Note: the PDK is modified. The flow below ran on IHP SG13G2 with a modified .lib file, in which the cells' delays, pin capacitances and power were randomly rescaled. The results are therefore not those of the original IHP SG13G2. The other PDK files (.lef, .gds, wire RC) are unchanged.

==> config.mk <==
export PLATFORM = ihp-sg13g2
export DESIGN_NAME = cle_key_sequencer
export DESIGN_NICKNAME = d
export VERILOG_FILES = /design/src/rtl/cle_pkg.sv /design/src/rtl/cle_step_timer.sv /design/src/rtl/cle_key_sequencer.sv
export SDC_FILE = /design/constraint.sdc
export NUM_CORES = 1
export LEC_CHECK = 0
export BUFFER_PORTS_ARGS = -buffer_cell sg13g2_buf_2
export CORE_ASPECT_RATIO = 1.5
export CORE_MARGIN = 24
export CORE_UTILIZATION = 50
export CTS_CLUSTER_DIAMETER = 100
export DETAILED_ROUTE_END_ITERATION = 8
export GPL_ROUTABILITY_DRIVEN = 0
export LIB_FILES = /design/modified/sg13g2_stdcell_typ_1p20V_25C.lib
export MAX_ROUTING_LAYER = Metal4
export PLACE_DENSITY = 0.81
export SYNTH_ARGS = -nofsm -noshare
export SYNTH_HDL_FRONTEND = slang
export SYNTH_SLANG_ARGS = --single-unit
export TNS_END_PERCENT = 50
==> constraint.sdc <==
create_clock -name clk -period 2 [get_ports clk]
set_input_delay 0.1 -clock clk [delete_from_list [all_inputs] [get_ports clk]]
set_output_delay 0.1 -clock clk [all_outputs]
set_load 0.03 [all_outputs]
==> src/rtl/cle_pkg.sv <==
// Shared types and constants for the CLE key PAL sequencer.
// Holds the FSM state type, the decode-window constants and the idle bus bundle.
package cle_pkg;

    typedef enum logic [2:0] {
        S_IDLE,
        S_REQ,
        S_SETUP,
        S_STROBE,
        S_WAIT,
        S_SAMPLE,
        S_DONE,
        S_ABORT
    } cle_seq_state_t;

    localparam logic CLE_BA13      = 1'b0;
    localparam logic CLE_BA12      = 1'b1;
    localparam logic CLE_BR_W_READ = 1'b1;

    typedef struct packed {
        logic       sser_n;
        logic       ba13;
        logic       ba12;
        logic [3:0] ba7_4;
        logic       br_w;
        logic       pal_clk;
    } cle_bus_t;

    localparam cle_bus_t CLE_BUS_IDLE = '{
        sser_n:  1'b1,
        ba13:    1'b0,
        ba12:    1'b0,
        ba7_4:   4'h0,
        br_w:    1'b1,
        pal_clk: 1'b0
    };

endpackage

==> src/rtl/cle_step_timer.sv <==
// Settle-time down-counter used for the WAIT phase of each step.
// Ports: clk, rst_n, load_i/load_val_i (preset), en_i (count), expire_o (last cycle).
module cle_step_timer (
    input  logic       clk,
    input  logic       rst_n,
    input  logic       load_i,
    input  logic [3:0] load_val_i,
    input  logic       en_i,
    output logic       expire_o
);

    logic [3:0] cnt_q;
    logic [3:0] cnt_d;

    always_comb begin
        cnt_d = cnt_q;
        if (load_i) begin
            cnt_d = load_val_i;
        end else if (en_i && (cnt_q != 4'd0)) begin
            cnt_d = cnt_q - 4'd1;
        end
    end

    always_ff @(posedge clk) begin
        if (!rst_n) begin
            cnt_q <= 4'd0;
        end else begin
            cnt_q <= cnt_d;
        end
    end

    // Loaded with the WAIT length; a value of 1 marks the final WAIT cycle.
    assign expire_o = (cnt_q <= 4'd1);

endmodule

==> src/rtl/cle_key_sequencer.sv <==
// Sequences read cycles into the CLE key PAL window and assembles the SDRD bits.
// Ports: start/abort/seq_nib in, busy/done/aborted/result out, bus_req/bus_gnt, PAL bus.
module cle_key_sequencer #(
    parameter int NSTEPS = 16,
    parameter int SETTLE = 2
) (
    input  logic                clk,
    input  logic                rst_n,
    input  logic                start,
    input  logic                abort,
    input  logic [4*NSTEPS-1:0] seq_nib,
    output logic                busy,
    output logic                done,
    output logic                aborted,
    output logic [NSTEPS-1:0]   result,
    output logic                bus_req,
    input  logic                bus_gnt,
    output logic                sser_n,
    output logic                ba13,
    output logic                ba12,
    output logic [3:0]          ba7_4,
    output logic                br_w,
    output logic                pal_clk,
    input  logic                sdrd
);

    import cle_pkg::*;

    localparam int SW = (NSTEPS > 1) ? $clog2(NSTEPS) : 1;
    localparam logic [SW-1:0] LAST = SW'(NSTEPS - 1);
    localparam logic [3:0] WAIT_LOAD = 4'(SETTLE - 1);

    cle_seq_state_t      state_q, state_d;
    logic [SW-1:0]       step_q, step_d;
    logic [4*NSTEPS-1:0] nib_q, nib_d;
    logic [NSTEPS-1:0]   result_q, result_d;
    cle_bus_t            bus_q, bus_d;
    logic                busy_q, busy_d;
    logic                done_q, done_d;
    logic                aborted_q, aborted_d;
    logic                req_q, req_d;
    logic                lost;
    logic                expire;

    // Once granted, losing the grant is treated exactly like an abort.
    assign lost = abort || !bus_gnt;

    cle_step_timer u_timer (
        .clk        (clk),
        .rst_n      (rst_n),
        .load_i     (state_q == S_STROBE),
        .load_val_i (WAIT_LOAD),
        .en_i       (state_q == S_WAIT),
        .expire_o   (expire)
    );

    always_ff @(posedge clk) begin
        if (!rst_n) begin
            state_q   <= S_IDLE;
            step_q    <= '0;
            nib_q     <= '0;
            result_q  <= '0;
            bus_q     <= CLE_BUS_IDLE;
            busy_q    <= 1'b0;
            done_q    <= 1'b0;
            aborted_q <= 1'b0;
            req_q     <= 1'b0;
        end else begin
            state_q   <= state_d;
            step_q    <= step_d;
            nib_q     <= nib_d;
            result_q  <= result_d;
            bus_q     <= bus_d;
            busy_q    <= busy_d;
            done_q    <= done_d;
            aborted_q <= aborted_d;
            req_q     <= req_d;
        end
    end

    always_comb begin
        state_d = state_q;
        unique case (state_q)
            S_IDLE: begin
                if (start) state_d = S_REQ;
            end
            S_REQ: begin
                if (abort) state_d = S_ABORT;
                else if (bus_gnt) state_d = S_SETUP;
            end
            S_SETUP: begin
                state_d = lost ? S_ABORT : S_STROBE;
            end
            S_STROBE: begin
                if (lost) state_d = S_ABORT;
                else state_d = (SETTLE == 1) ? S_SAMPLE : S_WAIT;
            end
            S_WAIT: begin
                if (lost) state_d = S_ABORT;
                else if (expire) state_d = S_SAMPLE;
            end
            S_SAMPLE: begin
                if (lost) state_d = S_ABORT;
                else if (step_q == LAST) state_d = S_DONE;
                else state_d = S_SETUP;
            end
            S_DONE:  state_d = S_IDLE;
            S_ABORT: state_d = S_IDLE;
            default: state_d = S_IDLE;
        endcase
    end

    // Outputs are decoded from the next state and registered, so every
    // bus line lines up with the state it belongs to and never glitches.
    always_comb begin
        nib_d     = nib_q;
        step_d    = step_q;
        result_d  = result_q;
        bus_d     = CLE_BUS_IDLE;
        req_d     = 1'b0;
        busy_d    = 1'b0;
        done_d    = (state_d == S_DONE);
        aborted_d = (state_d == S_ABORT);

        if ((state_q == S_IDLE) && start) begin
            nib_d    = seq_nib;
            step_d   = '0;
            result_d = '0;
        end

        // An abort in the sample cycle wins: that bit is not recorded.
        if ((state_q == S_SAMPLE) && (state_d != S_ABORT)) begin
            result_d[step_q] = sdrd;
            if (state_d == S_SETUP) step_d = step_q + 1'b1;
        end

        unique case (state_d)
            S_REQ: begin
                req_d  = 1'b1;
                busy_d = 1'b1;
            end
            S_SETUP, S_STROBE, S_WAIT, S_SAMPLE: begin
                req_d         = 1'b1;
                busy_d        = 1'b1;
                bus_d.sser_n  = 1'b0;
                bus_d.ba13    = CLE_BA13;
                bus_d.ba12    = CLE_BA12;
                bus_d.br_w    = CLE_BR_W_READ;
                bus_d.ba7_4   = nib_q[4*step_d +: 4];
                bus_d.pal_clk = (state_d == S_STROBE);
            end
            default: begin
            end
        endcase
    end

    assign busy    = busy_q;
    assign done    = done_q;
    assign aborted = aborted_q;
    assign result  = result_q;
    assign bus_req = req_q;
    assign sser_n  = bus_q.sser_n;
    assign ba13    = bus_q.ba13;
    assign ba12    = bus_q.ba12;
    assign ba7_4   = bus_q.ba7_4;
    assign br_w    = bus_q.br_w;
    assign pal_clk = bus_q.pal_clk;

endmodule

==> ihp-sg13g2_excerpts/config.mk <==
# From ihp-sg13g2/config.mk (excerpt)
# The design's config.mk overrides what is set with ?=.
export DONT_USE_CELLS += \
sg13g2_lgcp_1 \
sg13g2_sighold \
sg13g2_slgcp_1 \
sg13g2_dfrbp_2
export MIN_ROUTING_LAYER    ?= Metal2
export MAX_ROUTING_LAYER    ?= Metal5
==> ihp-sg13g2_excerpts/tech.lef <==
# From ihp-sg13g2/lef/sg13g2_tech.lef (excerpt)
LAYER Metal2
  TYPE ROUTING ;
  DIRECTION VERTICAL ;
  PITCH 0.48 ;
  WIDTH 0.20 ;
END Metal2
LAYER Metal3
  TYPE ROUTING ;
  DIRECTION HORIZONTAL ;
  PITCH 0.42 ;
  WIDTH 0.20 ;
END Metal3
LAYER Metal4
  TYPE ROUTING ;
  DIRECTION VERTICAL ;
  PITCH 0.48 ;
  WIDTH 0.20 ;
END Metal4
LAYER Metal5
  TYPE ROUTING ;
  DIRECTION HORIZONTAL ;
  PITCH 0.42 ;
  WIDTH 0.20 ;
END Metal5
# From ihp-sg13g2/lef/sg13g2_stdcell.lef (excerpt)
SITE CoreSite
  CLASS CORE ;
  SIZE 0.48 BY 3.78 ;
END CoreSite
==> ihp-sg13g2_excerpts/setRC.tcl <==
# From ihp-sg13g2/setRC.tcl (excerpt)
# kohm/um and pF/um, for estimates until the routed wires are extracted.
set_layer_rc -layer Metal2 -resistance 2.53519E-03 -capacitance 1.69121E-04
set_layer_rc -layer Metal3 -resistance 1.54329E-03 -capacitance 1.82832E-04
set_layer_rc -layer Metal4 -resistance 6.31424E-04 -capacitance 1.66454E-04
set_layer_rc -layer Metal5 -resistance 6.84051E-04 -capacitance 8.57431E-05
set_wire_rc -signal -resistance 2.07259E-03 -capacitance 1.73072E-04
set_wire_rc -clock -resistance 2.48603E-03 -capacitance 1.44812E-04
==> ihp-sg13g2_excerpts/modified/cells.lib <==
/* Modified .lib (not the original IHP SG13G2 values) */
/* Excerpt of the modified library that the flow read. Cells: for some kinds of gate, the type with
   the most instances after synthesis of the first run. It also covers part of the worst setup path
   after layout of the first run. Some of that path's arcs have their delay table, with only the
   index points near the path's slews and loads. Where several tables fit an arc's edges, the
   slowest sets its delay; tables that set no delay on this path are left out. The other tables are
   samples, cut to their first index points. Everything else is left out. */
/* /design/modified/sg13g2_stdcell_typ_1p20V_25C.lib (modified) */
library (sg13g2_stdcell_typ_1p20V_25C) {
  delay_model : table_lookup;
  capacitive_load_unit (1,pf);
  leakage_power_unit : "1pW";
  time_unit : "1ns";
  voltage_unit : "1V";
  nom_voltage : 1.2;
  power_lut_template (POWER_7x7ds1) {
    variable_1 : input_transition_time;
    variable_2 : total_output_net_capacitance;
  }
  lu_table_template (TIMING_DELAY_7x7ds1) {
    variable_1 : input_net_transition;
    variable_2 : total_output_net_capacitance;
  }
  power_lut_template (passive_POWER_7x1ds1) {
    variable_1 : input_transition_time;
  }
  cell (sg13g2_a21o_1) {
    area : 12.7008;
    pin (X) {
      direction : "output";
      function : "((A1*A2)+B1)";
      timing () {
        related_pin : "B1";
        timing_sense : positive_unate;
        timing_type : combinational;
        when : "(A1 * !A2)";
        cell_fall (TIMING_DELAY_7x7ds1) {
          index_1 ("0.0966, 0.174");
          index_2 ("0.001, 0.0234");
          values ( \
            "0.172795, 0.264424", \
            "0.206083, 0.299853" \
          );
        }
      }
    }
    pin (A1) {
      direction : "input";
      capacitance : 0.00184795;
    }
    pin (A2) {
      direction : "input";
      capacitance : 0.00190899;
    }
    pin (B1) {
      direction : "input";
      capacitance : 0.00178951;
    }
  }
  cell (sg13g2_a21oi_1) {
    area : 9.072;
    cell_leakage_power : 170.571;
    pin (Y) {
      direction : "output";
      function : "!((A1*A2)+B1)";
      internal_power () {
        related_pin : "B1";
        rise_power (POWER_7x7ds1) {
          index_1 ("0.0186, 0.0966, 0.174");
          index_2 ("0.001, 0.0234, 0.039");
          values ( \
            "0.0035056, 0.00420504, 0.00414052", \
            "0.00341268, 0.00381602, 0.0038911", \
            "0.00365341, 0.00369635, 0.00378937" \
          );
        }
      }
    }
    pin (A1) {
      direction : "input";
      capacitance : 0.00204947;
    }
    pin (A2) {
      direction : "input";
      capacitance : 0.00207365;
    }
    pin (B1) {
      direction : "input";
      capacitance : 0.00195724;
    }
  }
  cell (sg13g2_and2_1) {
    area : 9.072;
    cell_leakage_power : 140.362;
    pin (X) {
      direction : "output";
      function : "(A*B)";
      timing () {
        related_pin : "A";
        timing_sense : positive_unate;
        timing_type : combinational;
        cell_rise (TIMING_DELAY_7x7ds1) {
          index_1 ("0.0186, 0.0966");
          index_2 ("0.001, 0.0234");
          values ( \
            "0.102761, 0.209377", \
            "0.152655, 0.26078" \
          );
        }
      }
    }
    pin (A) {
      direction : "input";
      capacitance : 0.00236458;
    }
    pin (B) {
      direction : "input";
      capacitance : 0.00235859;
    }
  }
  cell (sg13g2_buf_1) {
    area : 7.2576;
    cell_leakage_power : 140.103;
    pin (X) {
      direction : "output";
      function : "A";
    }
    pin (A) {
      direction : "input";
      capacitance : 0.00149384;
    }
  }
  cell (sg13g2_buf_2) {
    area : 9.072;
    pin (X) {
      direction : "output";
      function : "A";
      timing () {
        related_pin : "A";
        timing_sense : positive_unate;
        timing_type : combinational;
        cell_rise (TIMING_DELAY_7x7ds1) {
          index_1 ("0.0186, 0.0966, 0.174");
          index_2 ("0.001, 0.0468");
          values ( \
            "0.0549469, 0.123678", \
            "0.0916382, 0.161429", \
            "0.115378, 0.18662" \
          );
        }
      }
    }
    pin (A) {
      direction : "input";
      capacitance : 0.00172871;
    }
  }
  cell (sg13g2_dfrbpq_1) {
    area : 48.9888;
    cell_leakage_power : 459.464;
    pin (Q) {
      direction : "output";
      function : "IQ";
    }
    pin (CLK) {
      direction : "input";
      capacitance : 0.00229883;
      internal_power () {
        rise_power (passive_POWER_7x1ds1) {
          index_1 ("0.0186, 0.0966, 0.174");
          values ( \
            "0.0121515, 0.0117266, 0.0117556" \
          );
        }
      }
    }
    pin (D) {
      direction : "input";
      capacitance : 0.00117828;
    }
    pin (RESET_B) {
      direction : "input";
      capacitance : 0.00422193;
    }
    ff (IQ,IQN) {
      clear : "RESET_B'";
      clocked_on : "CLK";
      next_state : "D";
    }
  }
  cell (sg13g2_dfrbpq_2) {
    area : 50.8032;
    pin (Q) {
      direction : "output";
      function : "IQ";
      timing () {
        related_pin : "CLK";
        timing_sense : non_unate;
        timing_type : rising_edge;
        cell_fall (TIMING_DELAY_7x7ds1) {
          index_1 ("0.0186, 0.0966, 0.174");
          index_2 ("0.001, 0.0468");
          values ( \
            "0.213499, 0.293336", \
            "0.261597, 0.341343", \
            "0.294001, 0.37374" \
          );
        }
      }
    }
    pin (CLK) {
      direction : "input";
      capacitance : 0.00230662;
    }
    pin (D) {
      direction : "input";
      capacitance : 0.00118132;
    }
    pin (RESET_B) {
      direction : "input";
      capacitance : 0.0042585;
    }
    ff (IQ,IQN) {
      clear : "RESET_B'";
      clocked_on : "CLK";
      next_state : "D";
    }
  }
  cell (sg13g2_inv_1) {
    area : 5.4432;
    cell_leakage_power : 67.4134;
    pin (Y) {
      direction : "output";
      function : "!(A)";
      timing () {
        related_pin : "A";
        timing_sense : negative_unate;
        timing_type : combinational;
        cell_rise (TIMING_DELAY_7x7ds1) {
          index_1 ("0.0186, 0.0966");
          index_2 ("0.001, 0.0234, 0.039");
          values ( \
            "0.0246776, 0.101876, 0.153764", \
            "0.0478001, 0.152855, 0.20681" \
          );
        }
      }
    }
    pin (A) {
      direction : "input";
      capacitance : 0.00223661;
    }
  }
  cell (sg13g2_mux2_1) {
    area : 18.144;
    cell_leakage_power : 234.022;
    pin (X) {
      direction : "output";
      function : "(!S*A0)+(S*A1)";
      timing () {
        related_pin : "S";
        timing_sense : negative_unate;
        timing_type : combinational;
        when : "(A0 * !A1)";
        cell_fall (TIMING_DELAY_7x7ds1) {
          index_1 ("0.0186, 0.0966, 0.174");
          index_2 ("0.001, 0.0234");
          values ( \
            "0.206524, 0.304979", \
            "0.256268, 0.354616", \
            "0.287966, 0.386138" \
          );
        }
      }
    }
    pin (A0) {
      direction : "input";
      capacitance : 0.00205761;
    }
    pin (A1) {
      direction : "input";
      capacitance : 0.00213461;
    }
    pin (S) {
      direction : "input";
      capacitance : 0.00373723;
    }
  }
  cell (sg13g2_nand2_1) {
    area : 7.2576;
    cell_leakage_power : 108.869;
    pin (Y) {
      direction : "output";
      function : "!(A*B)";
      internal_power () {
        related_pin : "B";
        rise_power (POWER_7x7ds1) {
          index_1 ("0.0186, 0.0966, 0.174");
          index_2 ("0.001, 0.0234");
          values ( \
            "0.00239769, 0.00257904", \
            "0.00221017, 0.00241171", \
            "0.00235317, 0.00233591" \
          );
        }
      }
    }
    pin (A) {
      direction : "input";
      capacitance : 0.00288593;
    }
    pin (B) {
      direction : "input";
      capacitance : 0.00297812;
    }
  }
  cell (sg13g2_nand3_1) {
    area : 9.072;
    pin (Y) {
      direction : "output";
      function : "!(A*B*C)";
      timing () {
        related_pin : "C";
        timing_sense : negative_unate;
        timing_type : combinational;
        cell_fall (TIMING_DELAY_7x7ds1) {
          index_1 ("0.0186, 0.0966, 0.174, 0.3294");
          index_2 ("0.001, 0.0234");
          values ( \
            "0.0725819, 0.244492", \
            "0.105274, 0.284179", \
            "0.126859, 0.317732", \
            "0.156526, 0.375195" \
          );
        }
      }
    }
    pin (A) {
      direction : "input";
      capacitance : 0.00287977;
    }
    pin (B) {
      direction : "input";
      capacitance : 0.00300949;
    }
    pin (C) {
      direction : "input";
      capacitance : 0.00297917;
    }
  }
  cell (sg13g2_nor2_1) {
    area : 7.2576;
    cell_leakage_power : 94.5328;
    pin (Y) {
      direction : "output";
      function : "!(A+B)";
      timing () {
        related_pin : "A";
        timing_sense : negative_unate;
        timing_type : combinational;
        cell_rise (TIMING_DELAY_7x7ds1) {
          index_1 ("0.0186, 0.0966");
          index_2 ("0.001, 0.0234");
          values ( \
            "0.0423674, 0.174646", \
            "0.0662667, 0.20608" \
          );
        }
      }
    }
    pin (A) {
      direction : "input";
      capacitance : 0.00264539;
    }
    pin (B) {
      direction : "input";
      capacitance : 0.00253958;
    }
  }
  cell (sg13g2_o21ai_1) {
    area : 9.072;
    cell_leakage_power : 136.771;
    pin (Y) {
      direction : "output";
      function : "!((A1+A2)*B1)";
      timing () {
        related_pin : "A1";
        timing_sense : negative_unate;
        timing_type : combinational;
        cell_rise (TIMING_DELAY_7x7ds1) {
          index_1 ("0.0186, 0.0966");
          index_2 ("0.001, 0.0234");
          values ( \
            "0.118309, 0.39582", \
            "0.168766, 0.453177" \
          );
        }
      }
    }
    pin (A1) {
      direction : "input";
      capacitance : 0.00333783;
    }
    pin (A2) {
      direction : "input";
      capacitance : 0.00330719;
    }
    pin (B1) {
      direction : "input";
      capacitance : 0.00317753;
    }
  }
  cell (sg13g2_or2_1) {
    area : 9.072;
    cell_leakage_power : 136.725;
    pin (X) {
      direction : "output";
      function : "(A+B)";
      timing () {
        related_pin : "A";
        timing_sense : positive_unate;
        timing_type : combinational;
        cell_rise (TIMING_DELAY_7x7ds1) {
          index_1 ("0.0966, 0.174, 0.3294");
          index_2 ("0.001, 0.0234");
          values ( \
            "0.0916598, 0.156827", \
            "0.115147, 0.181167", \
            "0.149144, 0.217022" \
          );
        }
      }
    }
    pin (A) {
      direction : "input";
      capacitance : 0.00172812;
    }
    pin (B) {
      direction : "input";
      capacitance : 0.00160798;
    }
  }
  cell (sg13g2_tiehi) {
    area : 7.2576;
    cell_leakage_power : 77.2279;
    pin (L_HI) {
      direction : "output";
      function : "1";
    }
  }
  cell (sg13g2_xor2_1) {
    area : 14.5152;
    cell_leakage_power : 236.566;
    pin (X) {
      direction : "output";
      function : "(A^B)";
      timing () {
        related_pin : "A";
        timing_sense : non_unate;
        timing_type : combinational;
        cell_rise (TIMING_DELAY_7x7ds1) {
          index_1 ("0.0186, 0.0966, 0.174");
          index_2 ("0.001, 0.0234");
          values ( \
            "0.0663606, 0.215454", \
            "0.0986937, 0.252857", \
            "0.11848, 0.284342" \
          );
        }
      }
    }
    pin (A) {
      direction : "input";
      capacitance : 0.00407914;
    }
    pin (B) {
      direction : "input";
      capacitance : 0.00364628;
    }
  }
}
Results with the modified .lib:
# == Cells and area after synthesis of the first run, for the excerpt's cell types ==
# synth_cell_usage
cell_type,count,total_area_um2
nand2_1,155,1124.9
dfrbpq_1,101,4947.9
a21oi_1,82,743.9
buf_1,42,304.8
nand3_1,35,317.5
mux2_1,30,544.3
nor2_1,22,159.7
o21ai_1,13,117.9
and2_1,11,99.8
a21o_1,9,114.3
or2_1,5,45.4
inv_1,5,27.2
buf_2,3,27.2
xor2_1,2,29.0
tiehi,1,7.3
types not in the excerpt (21),83,1017.7
total,599,9628.8

# == Slew, load and delay along the final worst setup path of the first run ==
# With extracted wires. A load is pins plus wire; the timer also models wire resistance, so a delay can differ from the table's value at that load.
# layout_path_start
path_type,flip-flop to flip-flop
launch_clk_at_ns,0.2485
# layout_path_arcs
cell_type,pins,edges,input_wire_delay_ns,input_slew_ns,output_load_pF,cell_delay_ns,out_arrival_ns
dfrbpq_2,CLK -> Q,rise -> fall,0.0000,0.0254,0.0172,0.2459,0.4944
or3_1,A -> X,fall -> fall,0.0003,0.0502,0.0080,0.1638,0.6585
o21ai_1,A1 -> Y,fall -> rise,0.0001,0.0466,0.0091,0.2380,0.8965
or2_1,A -> X,rise -> rise,0.0001,0.2163,0.0108,0.1534,1.0499
o21ai_1,A2 -> Y,rise -> fall,0.0001,0.0556,0.0030,0.1053,1.1553
a22oi_1,A2 -> Y,fall -> rise,0.0000,0.0919,0.0035,0.1478,1.3031
buf_2,A -> X,rise -> rise,0.0000,0.1085,0.0248,0.1313,1.4345
buf_2,A -> X,rise -> rise,0.0006,0.0609,0.0184,0.1011,1.5363
mux2_1,S -> X,rise -> fall,0.0001,0.0476,0.0050,0.2424,1.7787
a22oi_1,B1 -> Y,fall -> rise,0.0001,0.0599,0.0040,0.1288,1.9075
nand3_1,C -> Y,rise -> fall,0.0000,0.1098,0.0076,0.1618,2.0694
a21o_1,B1 -> X,fall -> fall,0.0001,0.1133,0.0053,0.1976,2.2671
# layout_capture
arrival_time_ns,2.2671
required_time_ns,2.0897
path_slack_ns,-0.1775

Results with the modified .lib:
==> results of run 1 <==
-- routing by layer --
metal	up-vias	wire length, um
Metal3	182	7629
Metal5	-	0
Metal2	2249	12830
Metal1	2582	-
Metal4	0	1245
-- metrics by stage --
step	hold WS (ps)	instances	TNS, ps	worst slack [ps]
after global routing	29.78	898	-1577	-365.1
after global placement	306.3	849	-355.5	-151.7
after detailed placement	311.5	849	-725.8	-207.7
after floorplan	237.2	700	-52.72	-37.61
after CTS	42.36	884	-363.0	-97.29
final	61.98	898	-590.2	-177.5
-- worst paths after layout --
| kind | from | endpoint | slack (ps) | depth (start not counted) |
|---|---|---|---|---|
| max | state_q[2] | ba7_4[1] | -180 | 11 |
| min | seq_nib[53] | nib_q[53] | 60 | 3 |
| max reg2reg | state_q[2] | ba7_4[1] | -180 | 11 |
| min reg2reg | nib_q[35] | nib_q[35] | 390 | 2 |
-- area by class of cell --
class	instances	area [um2]
Sequential cell	101	4955
Fill cell	915	6116
Inverter	5	27.22
Multi-Input combinational cell	436	4153
Tie cell	103	747.5
Timing Repair Buffer	225	1932
Clock buffer	28	909.0
-- flip-flops by register name, indices dropped and copies added (netlist names), 3 cells and up --
| register | cells |
|---|---|
| state_q | 3 |
| u_timer.cnt_q | 4 |
| nib_q | 64 |
| ba7_4 | 4 |
| result | 16 |
| step_q | 4 |
-- power by group --
part,switching (mW),internal [mW],total [mW]
sequential,0.0576,3.24,3.30
combinational,0.385,0.367,0.752
clock,0.489,1.65,2.14
-- cells by family after synthesis --
group                  count (synthesis)  synth area share (%)
other                                  2                0.1507
XOR/XNOR                               3                0.4522
buffers and inverters                 60                 6.218
AO/OA/AOI/OAI                        114                 11.42
multiplexers                          30                 5.653
AND/OR/NAND/NOR                      289                 24.72
flip-flops                           101                 51.39
-- layout by cell type, fill, tap and decap left out, types with 6 or more instances in the layout --
cell type  Yosys  routed
nor2_1        22      20
a21oi_1       82      81
tiehi          1     102
and2_1        11       9
nand2b_1      18      18
nor2b_1       10      10
mux2_1        30      30
o21ai_1       13      13
nand2_1      155     154
buf_4          2      13
a22oi_1        6       6
dfrbpq_1     101      97
buf_2          3     121
buf_16         1      16
nand3_1       35      35
buf_1         42      98
a21o_1         9       9
nor3_1        11       8
-- worst reg2reg max path, stage delays in order (launching register included) --
cell and delay [ps]:
dfrbpq_2 250, or3_1 160, o21ai_1 240, or2_1 150, o21ai_1 110, a22oi_1 150, buf_2 130, buf_2 100
mux2_1 240, a22oi_1 130, nand3_1 160, a21o_1 200
-- repair_timing --
item | 4_1_cts | 5_1_grt
pin swaps | 17 | 23
gates resized for setup | 22 | 19
hold buffers | 0 | 0
endpoints found under the setup margin | 11 | 33
setup buffers | 7 | 16
==> impl_metrics.yaml, run 1 <==
outcome:
  run_status: "finished, violations left"
  violations: "max-fanout violations, negative setup slack"
yosys:
  seq_area_frac_synth_pct: 51.39
  syn_area_per_cell_um2: 16.08
  synth_top_area_cell: "dfrbpq_1"
  synth.top_cells.by_area: "dfrbpq_1, nand2_1, a21oi_1, mux2_1, nand3_1"
  ys_top_cells_by_count: "nand2_1, dfrbpq_1, a21oi_1, buf_1, nand3_1"
  ys_types: 36
  yosys_register_bits: 101
  synth_area_mm2: 0.009629
  yosys.area.top_type_share_pct: 51.39
  synth_cells: 599
  yosysMostFrequentCell: "nand2_1"
  yosysWarnings: 1
  synth_flop_cell: "dfrbpq_1"
clock_network:
  cts_buffers: 17
  path_clk_slew_ps: 30
  clock-sinks: 101
  cts_tree: "built"
  worstSkewPairLatency_ps: 250
  htree_levels: 4
  cts.path.max_buffers: 2
  ctsRootBufferMaster: "buf_8"
critical_path:
  endpoint_kind: "flip-flop"
  slowest_stage: "dfrbpq_2"
  crit_required_ps: 2090
  path_buf_inv: 2
  cp_data_arrival_time_ps: 2270
  crit_fanout: 5
  crit_type: "reg2reg"
  startpoint_type: "flip-flop"
  slowest_delay_ps: 250
  worstPathCellList: "or3_1, o21ai_1, or2_1, o21ai_1, a22oi_1, buf_2, buf_2, mux2_1, a22oi_1, nand3_1, a21o_1"
  crit_family: "compound AO/OA/AOI/OAI gates"
drt:
  vias: 5013
  drcViolationCount: 0
  routedWlPerCell_um: 24.17
  drtIter0Drc: 428
  drtPass1Iterations: 4
  totalWireLength_um: 21710
  via_per_inst: 5.582
  ant_nets: 0
timing:
  finalHoldViolCount: 0
  rsz0062_at_grt: "yes"
  drv_fanout: 1
  fin_crit_ps: 2177
  final-max-slew-violation-count: 0
  fin_skew_ps: 9.943
  finalWorstSetupSlack_ps: -177.5
  max_freq_ghz: 0.4593
  slew_headroom_pct: 87.93
  setup_viol: 4
  tightest_slew_ps: 302.6
  finalCritPeriodShare_pct: 108.9
global_routing:
  grt_first_pass_wirelength_um: 32710
  grt_overflow: 0
  grtUsagemetal4_pct: 0.4075
  use_metal3_pct: 10.18
  busiest_layer: "Metal2"
  grt_start_max_net_pins: 17
  grtUsagemetal2_pct: 24.11
  grt_pass1_vias: 4860
  grt_use_total_pct: 11.45
  antenna_found_initial: 0
cells_and_area:
  fin_util_pct: 67.54
  syn_to_final_growth_pct: 32.15
  nets: 959
  diodes: 0
  fin_area_mm2: 0.01272
  drive_gt1_share_pct: 19.82
die:
  die_x_um: 161.3
  row_count: 44
  ios: 99
  dieHeight_um: 218.0
  nWellTaps: 0
  coreArea_mm2: 0.01884
  dieArea_mm2: 0.03516
  start_util_pct: 51.11
placement:
  hpwlAfterDp_um: 17230
  place_area_mm2: 0.01147
  io_buffers: 96
hold_path:
  hold_class: "in2reg"
power_and_ir_drop:
  cellLeakagePower_nw: 585.4
  powerDensity_mw_per_mm2: 486.5
  worst_ir_drop_vdd_mv: 7.747
  p_total_mw: 6.190
run:
  maxCapViolations: 0
(Power assumes the default switching activity.)
==> run 2, diff against run 1 <==
Settings changed: CORE_ASPECT_RATIO 1.5 to 1.2.
Results with the modified .lib:
==> impl_metrics.yaml, run 2 (synthesized netlist as in run 1, its figures left out) <==
timing:
  final-max-slew-violation-count: 0
  fin_crit_ps: 2157
  slew_headroom_pct: 88.01
  drv_fanout: 1
  finalCritPeriodShare_pct: 107.9
  tightest_slew_ps: 300.6
  max_freq_ghz: 0.4636
  fin_skew_ps: 10.20
  finalWorstSetupSlack_ps: -157.3
  finalHoldViolCount: 0
  rsz0062_at_grt: "yes"
  hold-worst-slack_ps: 67.68
  setup_viol: 5
clock_network:
  ctsRootBufferMaster: "buf_8"
  htree_levels: 4
  cts_hold_buf: 0
  clock-sinks: 101
  cts.path.max_buffers: 2
  worstSkewPairLatency_ps: 250
  cts_tree: "built"
  path_clk_slew_ps: 30
  cts_buffers: 17
cells_and_area:
  largest-register: "nib_q"
  diodes: 0
  fin_area_mm2: 0.01278
  nets: 957
  mostFrequentLayoutCell: "nand2_1"
  final_cell_mix: "nand2_1, buf_2, tiehi, dfrbpq_1, buf_1"
  drive_gt1_share_pct: 21.76
  syn_to_final_growth_pct: 32.67
  largest_reg_flops: 64
power_and_ir_drop:
  powerDensity_mw_per_mm2: 484.6
  p_total_mw: 6.191
  cellLeakagePower_nw: 570.7
  worst_ir_drop_vdd_mv: 9.154
critical_path:
  crit_type: "reg2reg"
  crit_family: "compound AO/OA/AOI/OAI gates"
  crit_fanout: 6
  slowest_delay_ps: 240
  path_buf_inv: 4
  cp_data_arrival_time_ps: 2240
  worstPathCellList: "buf_2, buf_1, nor3_1, nand2_1, o21ai_1, o21ai_1, a22oi_1, buf_4, buf_2, mux2_1, a22oi_1, nand3_1, a21o_1"
  crit_required_ps: 2090
  endpoint_kind: "flip-flop"
  startpoint_type: "flip-flop"
  slowest_stage: "dfrbpq_2"
drt:
  via_per_inst: 5.508
  drtPass1Iterations: 4
  drcViolationCount: 0
  totalWireLength_um: 20740
  ant_nets: 0
  vias: 4935
  drtIter0Drc: 299
  routedWlPerCell_um: 23.15
placement:
  io_buffers: 96
  pre_cts_ws_ps: -171.5
  place_area_mm2: 0.01145
  hpwlAfterDp_um: 16070
global_routing:
  grt_pass1_vias: 5044
  antenna_found_initial: 0
  grt_use_total_pct: 11.04
  grt_overflow: 0
  grt_start_max_net_pins: 17
  grt_first_pass_wirelength_um: 32020
outcome:
  run_status: "finished, violations left"
  violations: "max-fanout violations, negative setup slack"
die:
  start_util_pct: 51.74
  dieHeight_um: 200.0
  row_count: 39
  nWellTaps: 0
  ios: 99
  die_x_um: 174.7
  dieArea_mm2: 0.03494
  coreArea_mm2: 0.01861
run:
  maxCapViolations: 0
hold_path:
  hold_class: "in2reg"
run 2: changes by cell type in the layout (fill, tap and decap cells not counted), sizes merged:
cell	delta
buf	-2
run 2: through the flow:
stage	TNS [ps]	std cells	utilization [%]
after detailed placement	-1125	846	61.52
after floorplan	-52.72	700	-
after CTS	-343.4	881	67.03
after global placement	-287.6	846	61.52
after global routing	-1687	896	68.65
final	-555.6	896	68.65
run 2: final timing paths:
path / from / endpoint / slack, ps / depth (start not counted)
worst min-delay path: seq_nib[54] / nib_q[54] / 70 / 3
worst max-delay path: state_q[2] / ba7_4[1] / -160 / 13
worst max register to register: state_q[2] / ba7_4[1] / -160 / 13
worst min register to register: nib_q[62] / nib_q[62] / 390 / 2
run 2: final cells by class:
cell class / count / area, um2
inverter: 5 / 27.22
multi-input combinational: 436 / 4191
clock buffer: 28 / 909.0
fill: 865 / 5835
tie: 103 / 747.5
timing repair buffer: 223 / 1949
sequential: 101 / 4952
run 2: where the power goes:
part | internal (mW) | switching, mW
clock | 1.65 | 0.493
combinational | 0.373 | 0.380
sequential | 3.24 | 0.0545
run 2: layer usage:
| layer | track usage (%) | wire length (um) | vias to the layer above |
|---|---|---|---|
| Metal5 | - | 0 | - |
| Metal4 | 0.1810 | 875 | 0 |
| Metal3 | 11.62 | 8355 | 160 |
| Metal2 | 21.14 | 11510 | 2207 |
| Metal1 | - | - | 2568 |
run 2: repair_timing:
action | in CTS | in global routing
gates cloned | 0 | 0
pin swaps | 14 | 29
gates resized for setup | 14 | 43
setup buffers | 9 | 19
endpoints found under the setup margin | 18 | 31
hold endpoints to repair | 0 | 0
run 2: worst min-delay path: stages:
cell and delay (ps):
buf_2 60, nand2_1 40, a21oi_1 60
==> run 3, diff against run 2 <==
Settings changed: PLACE_DENSITY 0.81 to 0.77.
Results with the modified .lib:
==> impl_metrics.yaml, run 3 (synthesized netlist as in run 1, its figures left out) <==
timing:
  tightest_slew_ps: 268.4
  fin_skew_ps: 6.653
  setup_viol: 4
  fin_crit_ps: 2148
  max_freq_ghz: 0.4656
  drv_fanout: 1
  slew_headroom_pct: 89.30
  finalCritPeriodShare_pct: 107.4
  final-max-slew-violation-count: 0
  fin_setup_tns_ps: -526.3
  rsz0062_at_grt: "yes"
  finalWorstSetupSlack_ps: -147.9
  finalHoldViolCount: 0
clock_network:
  ctsRootBufferMaster: "buf_8"
  cts_hold_buf: 0
  cts_tree: "built"
  worstSkewPairLatency_ps: 250
  cts.path.max_buffers: 2
  clock-sinks: 101
  cts_buffers: 17
  htree_levels: 4
  path_clk_slew_ps: 30
hold_path:
  hold_path_end: "nib_q[14]"
  hold_start: "seq_nib[14]"
  hold_class: "in2reg"
  whs_path_depth: 3
critical_path:
  rr_startpoint: "step_q[3]"
  endpoint_kind: "flip-flop"
  startpoint_type: "flip-flop"
  worstPathCellList: "and4_1, nor3_2, nor4_2, a21oi_2, a22oi_1, buf_4, buf_8, mux2_1, a22oi_1, nand3_1, a21o_1"
  cp_data_arrival_time_ps: 2240
  crit_required_ps: 2090
  crit_type: "reg2reg"
  crit_top_cell: "a22oi_1"
  r2r_cells: 11
  slowest_stage: "and4_1"
  crit_fanout: 7
  slowest_delay_ps: 280
  reg2reg_setup_slack_ps: -150
  r2r-end: "ba7_4[0]"
cells_and_area:
  diodes: 0
  largest-register: "nib_q"
  final_cell_mix: "nand2_1, buf_2, tiehi, buf_1, dfrbpq_1"
  mostFrequentLayoutCell: "nand2_1"
  largest_reg_flops: 64
  nets: 954
  drive_gt1_share_pct: 17.92
  fin_util_pct: 67.70
  syn_to_final_growth_pct: 30.85
global_routing:
  grt_pass1_vias: 5013
  grt_first_pass_wirelength_um: 31750
  antenna_found_initial: 0
  grt_use_total_pct: 10.94
  grt_overflow: 0
  grt_start_max_net_pins: 17
drt:
  drcViolationCount: 0
  drtPass1Iterations: 4
  via_per_inst: 5.385
  vias: 4809
  ant_nets: 0
  routedWlPerCell_um: 22.49
  totalWireLength_um: 20080
  drtIter0Drc: 322
die:
  row_count: 39
  nWellTaps: 0
  dieArea_mm2: 0.03494
  coreArea_mm2: 0.01861
  die_x_um: 174.7
  dieHeight_um: 200.0
  start_util_pct: 51.74
  ios: 99
run:
  maxCapViolations: 0
placement:
  hpwlAfterDp_um: 16100
  pre_cts_ws_ps: -191.7
  io_buffers: 96
outcome:
  run_status: "finished, violations left"
  violations: "max-fanout violations, negative setup slack"
power_and_ir_drop:
  worst_ir_drop_vdd_mv: 25.81
  cellLeakagePower_nw: 571.8
  powerDensity_mw_per_mm2: 488.1
run 3: changes by cell type in the layout (fill, tap and decap cells not counted), moves of 4 or more:
cell	before	now
a21oi_1	78	82
a21oi_2	6	2
buf_1	85	101
buf_2	130	114
nand2_1	151	155
nand2_2	4	0
run 3: metrics by stage:
| step | area (um2) | total power, mW | cells | hold WS, ps |
|---|---|---|---|---|
| finish | 12600 | 6.150 | 893 | 59.64 |
| CTS | 12470 | 6.161 | 885 | 45.70 |
| detailed placement | 11490 | 4.005 | 852 | 309.9 |
| global route | 12600 | 6.341 | 893 | 26.66 |
| global placement | 11490 | 3.986 | 852 | 307.9 |
| floorplan | 10430 | 3.760 | 700 | 237.2 |
run 3: critical path, delay by kind of cell (launching register included):
kind	cells	cell delay [ps]
AO/OA/AOI/OAI	4	620
AND/OR/NAND/NOR	4	700
buffers and inverters	2	220
flip-flops	1	230
multiplexers	1	220
run 3: worst max-delay path by stage:
stage	from	end	slack (ps)	cells past startpoint
final	step_q[3]	ba7_4[0]	-150	11
after global routing	step_q[0]	ba7_4[2]	-310	11
after CTS	step_q[3]	ba7_4[3]	-100	11
after detailed placement	u_timer.cnt_q[1]	ba7_4[1]	-190	13
after global placement	u_timer.cnt_q[3]	ba7_4[1]	-100	12
after floorplan	step_q[2]	ba7_4[2]	-40	12
run 3: layout make-up:
| type | instances | area (um2) |
|---|---|---|
| Clock buffer | 28 | 909.0 |
| Fill cell | 916 | 6011 |
| Inverter | 5 | 27.22 |
| Multi-Input combinational cell | 436 | 4099 |
| Sequential cell | 101 | 4950 |
| Tie cell | 103 | 747.5 |
| Timing Repair Buffer | 220 | 1867 |
run 3: power breakdown:
group	internal, mW	switching (mW)	total (mW)
Combinational	0.349	0.365	0.715
Sequential	3.24	0.0517	3.29
Clock	1.65	0.494	2.14
run 3: per-layer routing:
layer	up-vias	global-route usage, %	share of wire [%]	wire length (um)
Metal1	2574	-	-	-
Metal2	2115	21.64	57	11450
Metal3	120	10.96	40	7998
Metal4	0	0.2069	3.1	630
Metal5	-	-	0	0
run 3: repair_timing:
item	CTS	global route
gates resized for setup	8	15
pin swaps	10	17
endpoints found under the setup margin	4	34
setup buffers	5	8
